--- src/rtl/receiver.sv ---
// UART receiver (8N1, LSB first) that packs up to SIZE/8 received bytes into a
// SIZE-bit word, first byte in the most significant position.
module receiver #(
  parameter int CLKS_PER_BIT = 10416,
  parameter int SIZE         = 512
) (
  input  logic            clk,
  input  logic            reset,
  input  logic            RxD,
  input  logic [15:0]     d,
  output logic [SIZE-1:0] data,
  output logic            valid,
  output logic            busy,
  output logic            frame_error
);

  localparam int NBYTES = SIZE / 8;
  localparam int BW     = $clog2(CLKS_PER_BIT);
  localparam int IW     = $clog2(NBYTES) + 1;

  localparam logic [BW-1:0] BAUD_MID  = BW'(CLKS_PER_BIT / 2 - 1);
  localparam logic [BW-1:0] BAUD_LAST = BW'(CLKS_PER_BIT - 1);
  localparam logic [IW-1:0] MAX_BYTES = IW'(NBYTES);

  typedef enum logic [1:0] {
    IDLE  = 2'd0,
    START = 2'd1,
    DATA  = 2'd2,
    STOP  = 2'd3
  } state_t;

  state_t          state_q, state_d;
  logic            rx_meta_q, rx_s_q, rx_prev_q;
  logic [BW-1:0]   baud_q, baud_d;
  logic [2:0]      bit_q, bit_d;
  logic [7:0]      shift_q, shift_d;
  logic [IW-1:0]   byte_idx_q, byte_idx_d;
  logic [IW-1:0]   target_q, target_d;
  logic [SIZE-1:0] data_q, data_d;
  logic            valid_q, valid_d;
  logic            busy_q, busy_d;
  logic            fe_q, fe_d;

  logic            rx_fall;
  logic [12:0]     d_bytes;
  logic [IW-1:0]   msg_target;
  logic [IW-1:0]   byte_idx_inc;
  logic [NBYTES-1:0] lane_sel;

  assign rx_fall      = rx_prev_q & ~rx_s_q;
  assign d_bytes      = d[15:3];
  assign byte_idx_inc = byte_idx_q + IW'(1);

  // Zero or oversize lengths fall back to a full block.
  assign msg_target = (d_bytes == 13'd0 || d_bytes > 13'(NBYTES)) ? MAX_BYTES
                                                                  : IW'(d_bytes);

  generate
    for (genvar gi = 0; gi < NBYTES; gi++) begin : g_lane
      assign lane_sel[gi] = (byte_idx_q == IW'(gi));
    end
  endgenerate

  always_comb begin
    state_d    = state_q;
    baud_d     = baud_q;
    bit_d      = bit_q;
    shift_d    = shift_q;
    byte_idx_d = byte_idx_q;
    target_d   = target_q;
    data_d     = data_q;
    busy_d     = busy_q;
    valid_d    = 1'b0;
    fe_d       = 1'b0;

    case (state_q)
      IDLE: begin
        baud_d = '0;
        bit_d  = '0;
        if (rx_fall) begin
          state_d = START;
        end
      end

      START: begin
        if (baud_q == BAUD_MID) begin
          baud_d = '0;
          if (!rx_s_q) begin
            state_d = DATA;
            bit_d   = '0;
            if (byte_idx_q == '0) begin
              target_d = msg_target;
              data_d   = '0;
              busy_d   = 1'b1;
            end
          end else begin
            state_d = IDLE;
          end
        end else begin
          baud_d = baud_q + BW'(1);
        end
      end

      DATA: begin
        if (baud_q == BAUD_LAST) begin
          baud_d         = '0;
          shift_d[bit_q] = rx_s_q;
          bit_d          = bit_q + 3'd1;
          if (bit_q == 3'd7) begin
            state_d = STOP;
          end
        end else begin
          baud_d = baud_q + BW'(1);
        end
      end

      STOP: begin
        if (baud_q == BAUD_LAST) begin
          baud_d  = '0;
          state_d = IDLE;
          if (rx_s_q) begin
            for (int i = 0; i < NBYTES; i++) begin
              if (lane_sel[i]) begin
                data_d[SIZE-1-8*i -: 8] = shift_q;
              end
            end
            if (byte_idx_inc == target_q) begin
              valid_d    = 1'b1;
              byte_idx_d = '0;
              busy_d     = 1'b0;
            end else begin
              byte_idx_d = byte_idx_inc;
            end
          end else begin
            // Bad stop bit abandons the whole message, not just this byte.
            fe_d       = 1'b1;
            byte_idx_d = '0;
            busy_d     = 1'b0;
          end
        end else begin
          baud_d = baud_q + BW'(1);
        end
      end

      default: begin
        state_d = IDLE;
      end
    endcase
  end

  always_ff @(posedge clk or negedge reset) begin
    if (!reset) begin
      rx_meta_q  <= 1'b1;
      rx_s_q     <= 1'b1;
      rx_prev_q  <= 1'b1;
      state_q    <= IDLE;
      baud_q     <= '0;
      bit_q      <= '0;
      shift_q    <= '0;
      byte_idx_q <= '0;
      target_q   <= '0;
      data_q     <= '0;
      valid_q    <= 1'b0;
      busy_q     <= 1'b0;
      fe_q       <= 1'b0;
    end else begin
      rx_meta_q  <= RxD;
      rx_s_q     <= rx_meta_q;
      rx_prev_q  <= rx_s_q;
      state_q    <= state_d;
      baud_q     <= baud_d;
      bit_q      <= bit_d;
      shift_q    <= shift_d;
      byte_idx_q <= byte_idx_d;
      target_q   <= target_d;
      data_q     <= data_d;
      valid_q    <= valid_d;
      busy_q     <= busy_d;
      fe_q       <= fe_d;
    end
  end

  assign data        = data_q;
  assign valid       = valid_q;
  assign busy        = busy_q;
  assign frame_error = fe_q;

endmodule

--- config.mk ---
export PLATFORM = ihp-sg13g2
export DESIGN_NAME = receiver
export DESIGN_NICKNAME = d
export VERILOG_FILES = /design/src/rtl/receiver.sv
export SDC_FILE = /design/constraint.sdc
export NUM_CORES = 1
export LEC_CHECK = 0
export ABC_AREA = 1
export BUFFER_PORTS_ARGS = -buffer_cell sg13g2_buf_2
export CAP_MARGIN = 40
export CORE_ASPECT_RATIO = 0.7
export CORE_UTILIZATION = 40
export DETAILED_ROUTE_END_ITERATION = 8
export GPL_ROUTABILITY_DRIVEN = 1
export GPL_TIMING_DRIVEN = 0
export SETUP_SLACK_MARGIN = 0.1
export SLEW_MARGIN = 20
export SYNTH_ARGS = -nofsm -noshare
export SYNTH_HDL_FRONTEND = slang
export SYNTH_SLANG_ARGS = --single-unit
--- constraint.sdc ---
create_clock -name clk -period 1.79 [get_ports clk]
set_input_delay 0.358 -clock clk [delete_from_list [all_inputs] [get_ports clk]]
set_output_delay 0.358 -clock clk [all_outputs]
set_load 0.005 [all_outputs]
==> parameters.txt, run 1 <==
Parameter                              Value

Floorplanning
  Placement row count ... 75
  Floorplan die area ... 0.142 mm^2
  Horizontal die dimension ... 443 um
  Initial core utilization ... 40.4%
  Die Y-Extent ... 321 um
  Core Box Area ... 0.116 mm^2
  Total number of tap cells ... 0
  I/O Pins ... 534

Power and ir drop
  Design Power ... 43.8 mW
  Maximum VDD drop ... 33.1 mV
  PwrDens ... 673 mW/mm^2
  Leakage power ... 3740 nW

Layout
  Final Core Density ... 56.3%
  Area added between synthesis and finish ... 39.3%
  Count of fill cells added during filler insertion ... 6121
  Number of inserted diodes ... 0
  Ratio of cells with drive above 1 in the final layout ... 31.9%
  Final layout net count ... 3903

Run status
  Failing checks ... max-fanout violations, negative setup slack
  Status ... finished with violations

Worst setup path
  CP max stage cell ... dfrbpq_2
  Type of element launching the critical path ... register
  Worst path cell trace ... buf_8 -> nor2_2 -> nand2_2 -> nor2_2 -> inv_2 -> a21oi_2 -> buf_8 -> nand3_1 -> buf_1 -> buf_1 -> buf_1 -> buf_1 -> buf_2 -> buf_2 -> buf_2 -> buf_1 -> buf_1 -> buf_1 -> buf_1 -> buf_1 -> inv_2 -> nand2_2 -> nand2_2 -> nand2_2
  Critical path required time ... 2.00 ns
  Endpoint arrival time on the critical path ... 2.21 ns
  Most prevalent standard cell on the critical path ... buf_1
  Worst setup path class ... register to register
  Category of the worst setup path capture point ... register
  Critical Path Fanout Max ... 4
  Stage delay of the slowest cell on the critical path ... 0.18 ns

Yosys
  Area share of the leading cell type in the synthesized netlist ... 58.7%
  Register bit count reported by yosys ... 559
  Post-synthesis cell type with the largest combined area ... dfrbpq_1
  Mapped Area ... 0.0467 mm^2
  Number of nets produced by synthesis ... 2818
  Cell types occupying the most area after synthesis ... dfrbpq_1, nand2_1, nand3_1
  Per-instance average area after synthesis ... 16.7 um^2
  Sequential fraction of the synthesis area ... 58.7%
  Dominant cell by count in the synthesized netlist ... nand2_1
  Post-synth cell types ... 29
  Most used DFF post-synth ... dfrbpq_1
  Count of warnings emitted by yosys ... 1
  Most numerous cell types in the synthesized netlist ... nand2_1, dfrbpq_1, nand3_1
  Mapped Cells ... 2799

Global routing
  Most crowded layer after global routing ... Metal2
  Global-route wire length before repair ... 212 mm
  Vias in the first global route ... 24600
  Largest net degree at the start of global routing ... 17
  Number of antenna violations at the first check in global routing ... 0
  GRT Metal3 Usage ... 22.4%
  Overall routing resource usage ... 13.4%
  GR Layer Usage Metal4 ... 0.465%
  Global routing Metal2 resource utilization ... 31.5%
  Overflow left after global routing ... 0

Route
  Count of routing violations after the opening detailed-route iteration ... 1679
  Total number of vias ... 24400
  Vias per cell ... 6.26
  Remaining DRCs ... 0
  Drt total wl ... 153 mm
  Post-DRT Antenna Nets ... 0
  DR pass1 iterations ... 6
  Average routed wire per standard cell ... 39.3 um

STA
  Hold Violations, Final ... 0
  Final Skew ... 0.00875 ns
  Share of the clock period used by the worst path after layout ... 112%
  Final critical delay including setup and external delays ... 2.00 ns
  Post-layout worst setup margin ... -0.213 ns
  Max Slew Vio Count ... 0
  Number of max-fanout violations in the final report ... 1
  Relative max-transition margin ... 84.3%
  RSZ-0062 raised after global routing ... true
  Final number of setup-violating endpoints ... 393
  Maximum frequency from static timing analysis ... 0.499 GHz
  Worst-margin pin slew ... 0.393 ns

Clocking
  CTS tree ... done
  Post-CTS Hold Buffers ... 0
  CTS Buffer Depth ... 3
  Number of clock buffers inserted by TritonCTS ... 87
  Clock slew seen by the registers of the worst setup and hold paths ... 0.03 ns
  H-tree depth reported by CTS ... 4
  Worst-skew pair later-pin latency ... 0.33 ns
  Number of clock sinks ... 559
  Library cell used as clock root buffer ... buf_16

Hold path
  Worst hold-check path type ... input port to register

Placed design
  Detailed placer's ending HPWL ... 117 mm
  Final weighted congestion in routability-driven placement ... 0.533
  IO buf count ... 530

Job
  Maximum capacitance violations ... 0
## repair_timing
action | in CTS | in global routing
setup endpoints to repair | 517 | 534
setup buffers | 101 | 53
pin swaps | 50 | 75
gates resized for setup | 533 | 227
## sequential cells by signal, indices dropped and copies added, names as in the netlist
name         flops
valid            1
rx_meta_q        1
bit_q            3
target_q         7
byte_idx_q       7
baud_q          14
shift_q          8
rx_prev_q        1
frame_error      1
busy             1
state_q          2
rx_s_q           1
data           512
## routing by layer
metal	vias up	wire length (um)
Metal1	11700	-
Metal2	11900	76300
Metal3	755	70100
Metal4	17	6610
Metal5	-	163
## through the flow
stage	std cells	TNS [ns]	hold slack, ns	setup WS, ns	instance area [um^2]
after floorplan	2799	0	0.184	0.386	46700
after global placement	3329	-3141.44	0.192	-5.99	51500
after detailed placement	3641	-445.23	0.191	-1.06	53700
after CTS	3840	0	0.0917	0.00570	62000
after global routing	3893	-74.50	0.0947	-0.332	65000
final	3893	-13.75	0.158	-0.213	65000
## logic make-up (layout without fill, tap and decap cells)
kind of cell / count (synthesis) / count (layout) / share of synthesized area [%]
buffers and inverters: 352 / 1446 / 8.47
AND/OR/NAND/NOR: 1772 / 1772 / 30.5
XOR/XNOR: 11 / 11 / 0.342
flip-flops: 559 / 559 / 58.7
AO/OA/AOI/OAI: 105 / 105 / 2.06
## layout by cell type, fill, tap and decap left out, types with 18 or more instances in the layout
cell,instances
buf_2,663
nand4_1,66
nand2_2,106
o21ai_1,97
buf_16,204
dfrbpq_1,548
nor2_1,32
buf_8,96
buf_1,302
nor3_1,18
nand3_1,521
nand2_1,997
buf_4,121
inv_1,46
## cell type report
type	instances	area [um^2]	area share [%]
clock buffers	97	4400	6.77
plain buffers	293	5150	7.92
clock inverters	1	5.44	0.00837
repair buffers	996	11900	18.4
flip-flops and latches	559	27400	42.2
inverters	59	350	0.539
multi-input cells	1888	15800	24.2
## where the power goes
| part | internal, mW | switching [mW] |
|---|---|---|
| combinational | 8.15 | 6.67 |
| sequential | 17.0 | 0.0268 |
| clock | 7.86 | 4.05 |
| total | 33.0 | 10.7 |
## worst max-delay path, delay by kind of cell (launching register included)
family	cells	cell delay, ns
flops	1	0.18
buf+inv	16	1.15
compound gates	1	0.07
simple gates	7	0.47
## worst paths after layout
| path | start | to | slack [ns] | cells past startpoint |
|---|---|---|---|---|
| max | byte_idx_q[2]$_DFFE_PN0P_ | busy$_DFFE_PN0P_ | -0.21 | 24 |
| min | RxD | rx_meta_q$_DFF_PN1_ | 0.16 | 2 |
| max reg2reg | byte_idx_q[2]$_DFFE_PN0P_ | busy$_DFFE_PN0P_ | -0.21 | 24 |
| min reg2reg | rx_meta_q$_DFF_PN1_ | rx_s_q$_DFF_PN1_ | 0.20 | 0 |
| max in group asynchronous | reset | data[267]$_DFFE_PN0P_ | 0.16 | 6 |
| min in group asynchronous | reset | data[471]$_DFFE_PN0P_ | 0.87 | 3 |
No activity file was read; power rests on OpenSTA's default activity.
==> inputs of run 2 (changes only) <==
SETUP_SLACK_MARGIN = 0.5   (was 0.1)
==> run 2 against run 1 <==
  * The flow still finishes with violations (max-fanout violations, negative setup slack)
  * Largest cell class unchanged
  * Sequential cell count stayed put
  * Non-clock buffer count decreased by 80
  * Critical path depth did not move
  * Fmax is 2.8% lower
  * Count of clock-buffer cells in the layout unchanged
  * Clock power is essentially flat
  * Sequential power is essentially flat
  * Global-route usage grew 0.18 points
==> parameters.txt, run 2 (synthesized netlist as in run 1, its figures left out) <==
Parameter                              Value

Global routing
  Global routing Metal2 resource utilization ... 30.7%
  Most crowded layer after global routing ... Metal2
  Largest net degree at the start of global routing ... 17
  Global-route wire length before repair ... 213 mm
  GR Layer Usage Metal4 ... 0.937%
  Vias in the first global route ... 24500
  Overflow left after global routing ... 0
  GRT Metal3 Usage ... 23.3%
  Overall routing resource usage ... 13.6%
  Number of antenna violations at the first check in global routing ... 0

Route
  Average routed wire per standard cell ... 40.4 um
  Total number of vias ... 23900
  Count of routing violations after the opening detailed-route iteration ... 1438
  Vias per cell ... 6.26
  DR pass1 iterations ... 6
  Remaining DRCs ... 0
  Post-DRT Antenna Nets ... 0
  Drt total wl ... 154 mm

STA
  Maximum frequency from static timing analysis ... 0.485 GHz
  Max Slew Vio Count ... 0
  Relative max-transition margin ... 83.8%
  Number of max-fanout violations in the final report ... 1
  Aggregate negative setup slack ... -15.55 ns
  Hold Violations, Final ... 0
  Final number of setup-violating endpoints ... 423
  Final Skew ... 0.0101 ns
  Final critical delay including setup and external delays ... 2.06 ns
  Post-layout worst setup margin ... -0.271 ns
  Share of the clock period used by the worst path after layout ... 115%
  Worst-margin pin slew ... 0.405 ns
  RSZ-0062 raised after global routing ... true

Hold path
  Worst hold-check path type ... input port to register
  Terminating pin of the worst hold path ... rx_meta_q$_DFF_PN1_
  Launch instance of the worst min-delay path ... RxD
  Hold Path Depth ... 2

Floorplanning
  Initial core utilization ... 40.4%
  Placement row count ... 75
  Floorplan die area ... 0.142 mm^2
  Die Y-Extent ... 321 um
  Core Box Area ... 0.116 mm^2
  Total number of tap cells ... 0
  Horizontal die dimension ... 443 um
  I/O Pins ... 534

Layout
  Most frequent standard cell in the layout excluding fill and tap cells ... nand2_1
  Number of inserted diodes ... 0
  Area added between synthesis and finish ... 32.9%
  Leading cell types in the layout, fill and taps excluded ... nand2_1, buf_2, dfrbpq_1
  Final layout net count ... 3823
  Final Instance Count excl. Fillers ... 3813
  Max FFs per register ... 512
  Count of fill cells added during filler insertion ... 6297
  Ratio of cells with drive above 1 in the final layout ... 29.2%

Clocking
  Library cell used as clock root buffer ... buf_16
  Worst-skew pair later-pin latency ... 0.33 ns
  Number of clock sinks ... 559
  Clock slew seen by the registers of the worst setup and hold paths ... 0.03 ns
  CTS tree ... done
  Number of clock buffers inserted by TritonCTS ... 87
  H-tree depth reported by CTS ... 4
  Post-CTS Hold Buffers ... 0
  CTS Buffer Depth ... 3

Placed design
  Setup slack at placement ... -1.67 ns
  IO buf count ... 530
  # placed instances ... 3639
  Final weighted congestion in routability-driven placement ... 0.540
  Detailed placer's ending HPWL ... 120 mm

Worst setup path
  FF-to-FF setup slack ... -0.27 ns
  Stage delay of the slowest cell on the critical path ... 0.19 ns
  Critical R2R Launch ... baud_q[12]$_DFF_PN0_
  Most prevalent standard cell on the critical path ... buf_1
  R2r endpoint ... busy$_DFFE_PN0P_
  Critical Path Fanout Max ... 4
  Worst setup path class ... register to register
  Worst Reg-to-Reg Cells ... 24
  Critical path required time ... 2.00 ns
  Category of the worst setup path capture point ... register
  CP max stage cell ... dfrbpq_1
  Endpoint arrival time on the critical path ... 2.28 ns
  Type of element launching the critical path ... register
  Worst path cell trace ... buf_8 -> inv_4 -> nand4_1 -> nor3_2 -> nand2_2 -> nand2_2 -> nand3_1 -> buf_1 -> buf_1 -> buf_1 -> buf_1 -> buf_2 -> buf_2 -> buf_2 -> buf_1 -> buf_1 -> buf_1 -> buf_1 -> buf_1 -> buf_2 -> inv_2 -> nand2_2 -> nand2_2 -> nand2_1

Power and ir drop
  PwrDens ... 657 mW/mm^2
  Maximum VDD drop ... 17.8 mV
  Leakage power ... 3860 nW

Run status
  Failing checks ... max-fanout violations, negative setup slack
  Status ... finished with violations

Job
  Maximum capacitance violations ... 0
run 2: routing by layer:
metal   wire [um]  vias to the layer above  part of all wire [%]
Metal4       6110                       21                   4.0
Metal5        231                        -                  0.15
Metal1          -                    11500                     -
Metal3      73000                      684                    47
Metal2      74700                    11600                    48
run 2: how the worst max path moves through the flow:
stage,from,to,slack (ns),cells after the start
after floorplan,byte_idx_q[0]$_DFFE_PN0P_,data[431]$_DFFE_PN0P_,0.45,14
after global placement,reset,data[174]$_DFFE_PN0P_,-5.98,1
after detailed placement,byte_idx_q[0]$_DFFE_PN0P_,data[87]$_DFFE_PN0P_,-1.67,18
after CTS,byte_idx_q[4]$_DFFE_PN0P_,busy$_DFFE_PN0P_,-0.14,26
after global routing,baud_q[10]$_DFF_PN0_,busy$_DFFE_PN0P_,-0.40,23
final,baud_q[12]$_DFF_PN0_,busy$_DFFE_PN0P_,-0.27,24
run 2: layout make-up:
class                   instances  area, um^2  area share, %
multi-input cells            1888       15600           25.1
flip-flops and latches        559       27400           44.2
plain buffers                 293        4420           7.13
clock buffers                  97        4400           7.10
repair buffers                916        9870           15.9
inverters                      59         350          0.565
clock inverters                 1        5.44        0.00878
run 2: report_power, final:
| part | internal (mW) | switching [mW] |
|---|---|---|
| logic | 5.62 | 6.20 |
| clock network | 7.86 | 4.02 |
| registers | 17.0 | 0.0243 |
| total | 30.5 | 10.2 |
run 2: timing repair:
| item | CTS | global route |
|---|---|---|
| resized for setup | 448 | 44 |
| endpoints found under the hold margin | 0 | 0 |
| pin swaps | 38 | 17 |
| endpoints found under the setup margin | 853 | 706 |
| setup buffers | 65 | 11 |
run 2: worst max-delay path: cells and delay by family, from the launching register on:
family / cells / cell delay, ns
buffers and inverters: 16 / 1.06
AND/OR/NAND/NOR: 8 / 0.73
flip-flops: 1 / 0.19
run 2: through the flow:
step | power, mW | area, um^2 | hold WS (ns) | util, %
after floorplan | 22.6 | 46900 | 0.184 | -
after global placement | 25.3 | 51700 | 0.187 | 44.8
after detailed placement | 26.0 | 54000 | 0.187 | 46.7
after CTS | 40.3 | 61700 | 0.0807 | 53.4
after global routing | 41.8 | 62000 | 0.0835 | 53.7
final | 40.7 | 62000 | 0.140 | 53.7
==> inputs of run 3 (changes only) <==
clock period = 2.1 ns   (was 1.79 ns; I/O delays follow)
==> run 3 against run 2 <==
  * The run ends with max-fanout violations unresolved
  * Die area is the same
  * Non-clock buffer count grew 76
  * Worst setup slack gained 0.35 ns
  * Global-route usage shrank 0.099 points
  * Final cell count grew 2.0%
  * Clock power shrank 14%
  * Sequential cell count is the same
  * Clock skew shrank 0.0017 ns
  * Fmax grew 2.1%
  * Critical path type unchanged
  * Largest cell class unchanged
==> parameters.txt, run 3 (synthesized netlist as in run 1, its figures left out) <==
Parameter                              Value

Floorplanning
  Die Y-Extent ... 321 um
  I/O Pins ... 534
  Horizontal die dimension ... 443 um
  Placement row count ... 75
  Core Box Area ... 0.116 mm^2
  Floorplan die area ... 0.142 mm^2
  Initial core utilization ... 40.4%
  Total number of tap cells ... 0

Worst setup path
  Type of element launching the critical path ... register
  Worst Reg-to-Reg Cells ... 23
  Worst setup path class ... register to register
  Depth of the critical timing path with buffers and inverters included ... 23
  FF-to-FF setup slack ... 0.08 ns
  Category of the worst setup path capture point ... register
  CP max stage cell ... dfrbpq_2
  Launch point of the critical path ... baud_q[8]$_DFF_PN0_
  Stage delay of the slowest cell on the critical path ... 0.19 ns
  Worst path cell trace ... inv_2 -> nand2_2 -> nor3_2 -> nand4_1 -> buf_2 -> a21oi_2 -> nand3_1 -> buf_1 -> buf_1 -> buf_1 -> buf_1 -> buf_2 -> buf_2 -> buf_2 -> buf_2 -> buf_1 -> buf_1 -> buf_1 -> buf_1 -> inv_2 -> nand2_2 -> nand2_2 -> nand2_2
  Critical path required time ... 2.31 ns
  Top cell family by delay on the critical path ... buffers and inverters
  Buffers & Inverters on Critical Path ... 15
  Critical R2R Launch ... baud_q[8]$_DFF_PN0_
  Most prevalent standard cell on the critical path ... buf_1
  Endpoint arrival time on the critical path ... 2.23 ns
  Critical Path Fanout Max ... 3

Power and ir drop
  Sequential share of power ... 38.8%
  PwrDens ... 565 mW/mm^2
  P_sw ... 9.41 mW
  Maximum VDD drop ... 24.9 mV
  Portion of total power attributed to the clock network ... 27.1%
  Leakage power ... 3690 nW
  Design Power ... 37.4 mW
  Combinational share of power ... 34.1%
  Internal power ... 28.0 mW
  Switching share of total power ... 25.2%

Placed design
  Detailed placer's ending HPWL ... 117 mm
  Final weighted congestion in routability-driven placement ... 0.533
  IO buf count ... 530

Route
  Post-DRT Antenna Nets ... 0
  Drt total wl ... 155 mm
  Vias per cell ... 6.26
  DR pass1 iterations ... 7
  Total number of vias ... 24400
  Remaining DRCs ... 0
  Count of routing violations after the opening detailed-route iteration ... 1671
  Average routed wire per standard cell ... 39.7 um

Layout
  Leading cell types in the layout, fill and taps excluded ... buf_2, nand2_1, dfrbpq_1
  Sequential cell area ... 0.0274 mm^2
  Count of fill cells added during filler insertion ... 6042
  Ratio of cells with drive above 1 in the final layout ... 41.8%
  Final layout net count ... 3899
  Area added between synthesis and finish ... 42.0%
  Area occupied by multi-input gates ... 0.0171 mm^2
  Max FFs per register ... 512
  Most frequent standard cell in the layout excluding fill and tap cells ... buf_2
  Number of inserted diodes ... 0

STA
  Number of max-fanout violations in the final report ... 1
  Relative max-transition margin ... 84.8%
  RSZ-0062 raised after global routing ... true
  Aggregate negative setup slack ... 0 ns
  Hold Violations, Final ... 0
  Share of the clock period used by the worst path after layout ... 96.2%
  Final critical delay including setup and external delays ... 2.02 ns
  Max Slew Vio Count ... 0
  Final number of setup-violating endpoints ... 0
  Worst-margin pin slew ... 0.380 ns
  Maximum frequency from static timing analysis ... 0.495 GHz
  Final Skew ... 0.00834 ns

Clocking
  Number of clock buffers inserted by TritonCTS ... 87
  Post-CTS Hold Buffers ... 0
  CTS Buffer Depth ... 3
  CTS tree ... done
  Number of clock sinks ... 559
  Clock slew seen by the registers of the worst setup and hold paths ... 0.03 ns
  Library cell used as clock root buffer ... buf_16
  Worst-skew pair later-pin latency ... 0.34 ns
  H-tree depth reported by CTS ... 4

Global routing
  Overall routing resource usage ... 13.5%
  Largest net degree at the start of global routing ... 17
  Global-route wire length before repair ... 213 mm
  Overflow left after global routing ... 0
  Number of antenna violations at the first check in global routing ... 0
  Vias in the first global route ... 24700

Hold path
  Hold Path Depth ... 0
  Worst hold-check path type ... register to register
  Launch instance of the worst min-delay path ... rx_meta_q$_DFF_PN1_

Run status
  Failing checks ... max-fanout violations
  Status ... finished with violations

Job
  Maximum capacitance violations ... 0
run 3: cell types whose count changed in the layout (fill, tap and decap cells not counted), moves of 6 or more:
cell | previous run | this run
nand2_2 | 50 | 484
buf_4 | 111 | 125
buf_16 | 143 | 198
buf_8 | 108 | 102
buf_2 | 661 | 669
nand2_1 | 1053 | 619
run 3: power by group through the flow:
| stage | Clock, mW | Sequential, mW | Combinational (mW) |
|---|---|---|---|
| finish | 10.2 | 14.5 | 12.7 |
| global route | 10.5 | 14.5 | 13.3 |
| CTS | 10.1 | 14.5 | 10.9 |
| detailed placement | 0 | 14.6 | 7.22 |
| global placement | 0 | 14.9 | 6.38 |
| floorplan | 0 | 14.6 | 4.36 |
run 3: timing repair:
item / CTS / global route
resized for setup: 659 / 486
setup buffers: 110 / 40
endpoints found under the setup margin: 568 / 632
pin swaps: 62 / 117
run 3: per-layer routing:
metal	global-route usage [%]	routed length [um]	vias to the layer above
Metal5	0.0597	217	-
Metal4	0.457	6200	19
Metal3	22.4	69900	772
Metal2	31.9	78200	11800
Metal1	-	-	11700
run 3: path summary, 6_finish.rpt:
check	end
setup / recovery	busy$_DFFE_PN0P_
hold / removal	rx_s_q$_DFF_PN1_
setup reg to reg	busy$_DFFE_PN0P_
hold reg to reg	rx_s_q$_DFF_PN1_
max in group asynchronous	data[160]$_DFFE_PN0P_
min in group asynchronous	data[471]$_DFFE_PN0P_
run 3: layout make-up:
type,instances,share of cell area (%)
inverters,59,0.526
multi-input cells,1888,25.9
repair buffers,992,18.1
flip-flops and latches,559,41.4
clock buffers,97,6.64
plain buffers,293,7.54
clock inverters,1,0.00822
run 3: per-stage QoR:
step	cells	instance area, um^2	hold WS, ns	utilization, %	worst slack (ns)
final	3889	66300	0.198	57.3	0.0808
after global routing	3889	66300	0.155	57.3	-0.0264
after CTS	3849	63400	0.154	54.9	0.309
after detailed placement	3641	53700	0.191	46.5	-0.753
after global placement	3329	51500	0.192	44.6	-5.74
after floorplan	2799	46700	0.184	-	0.696
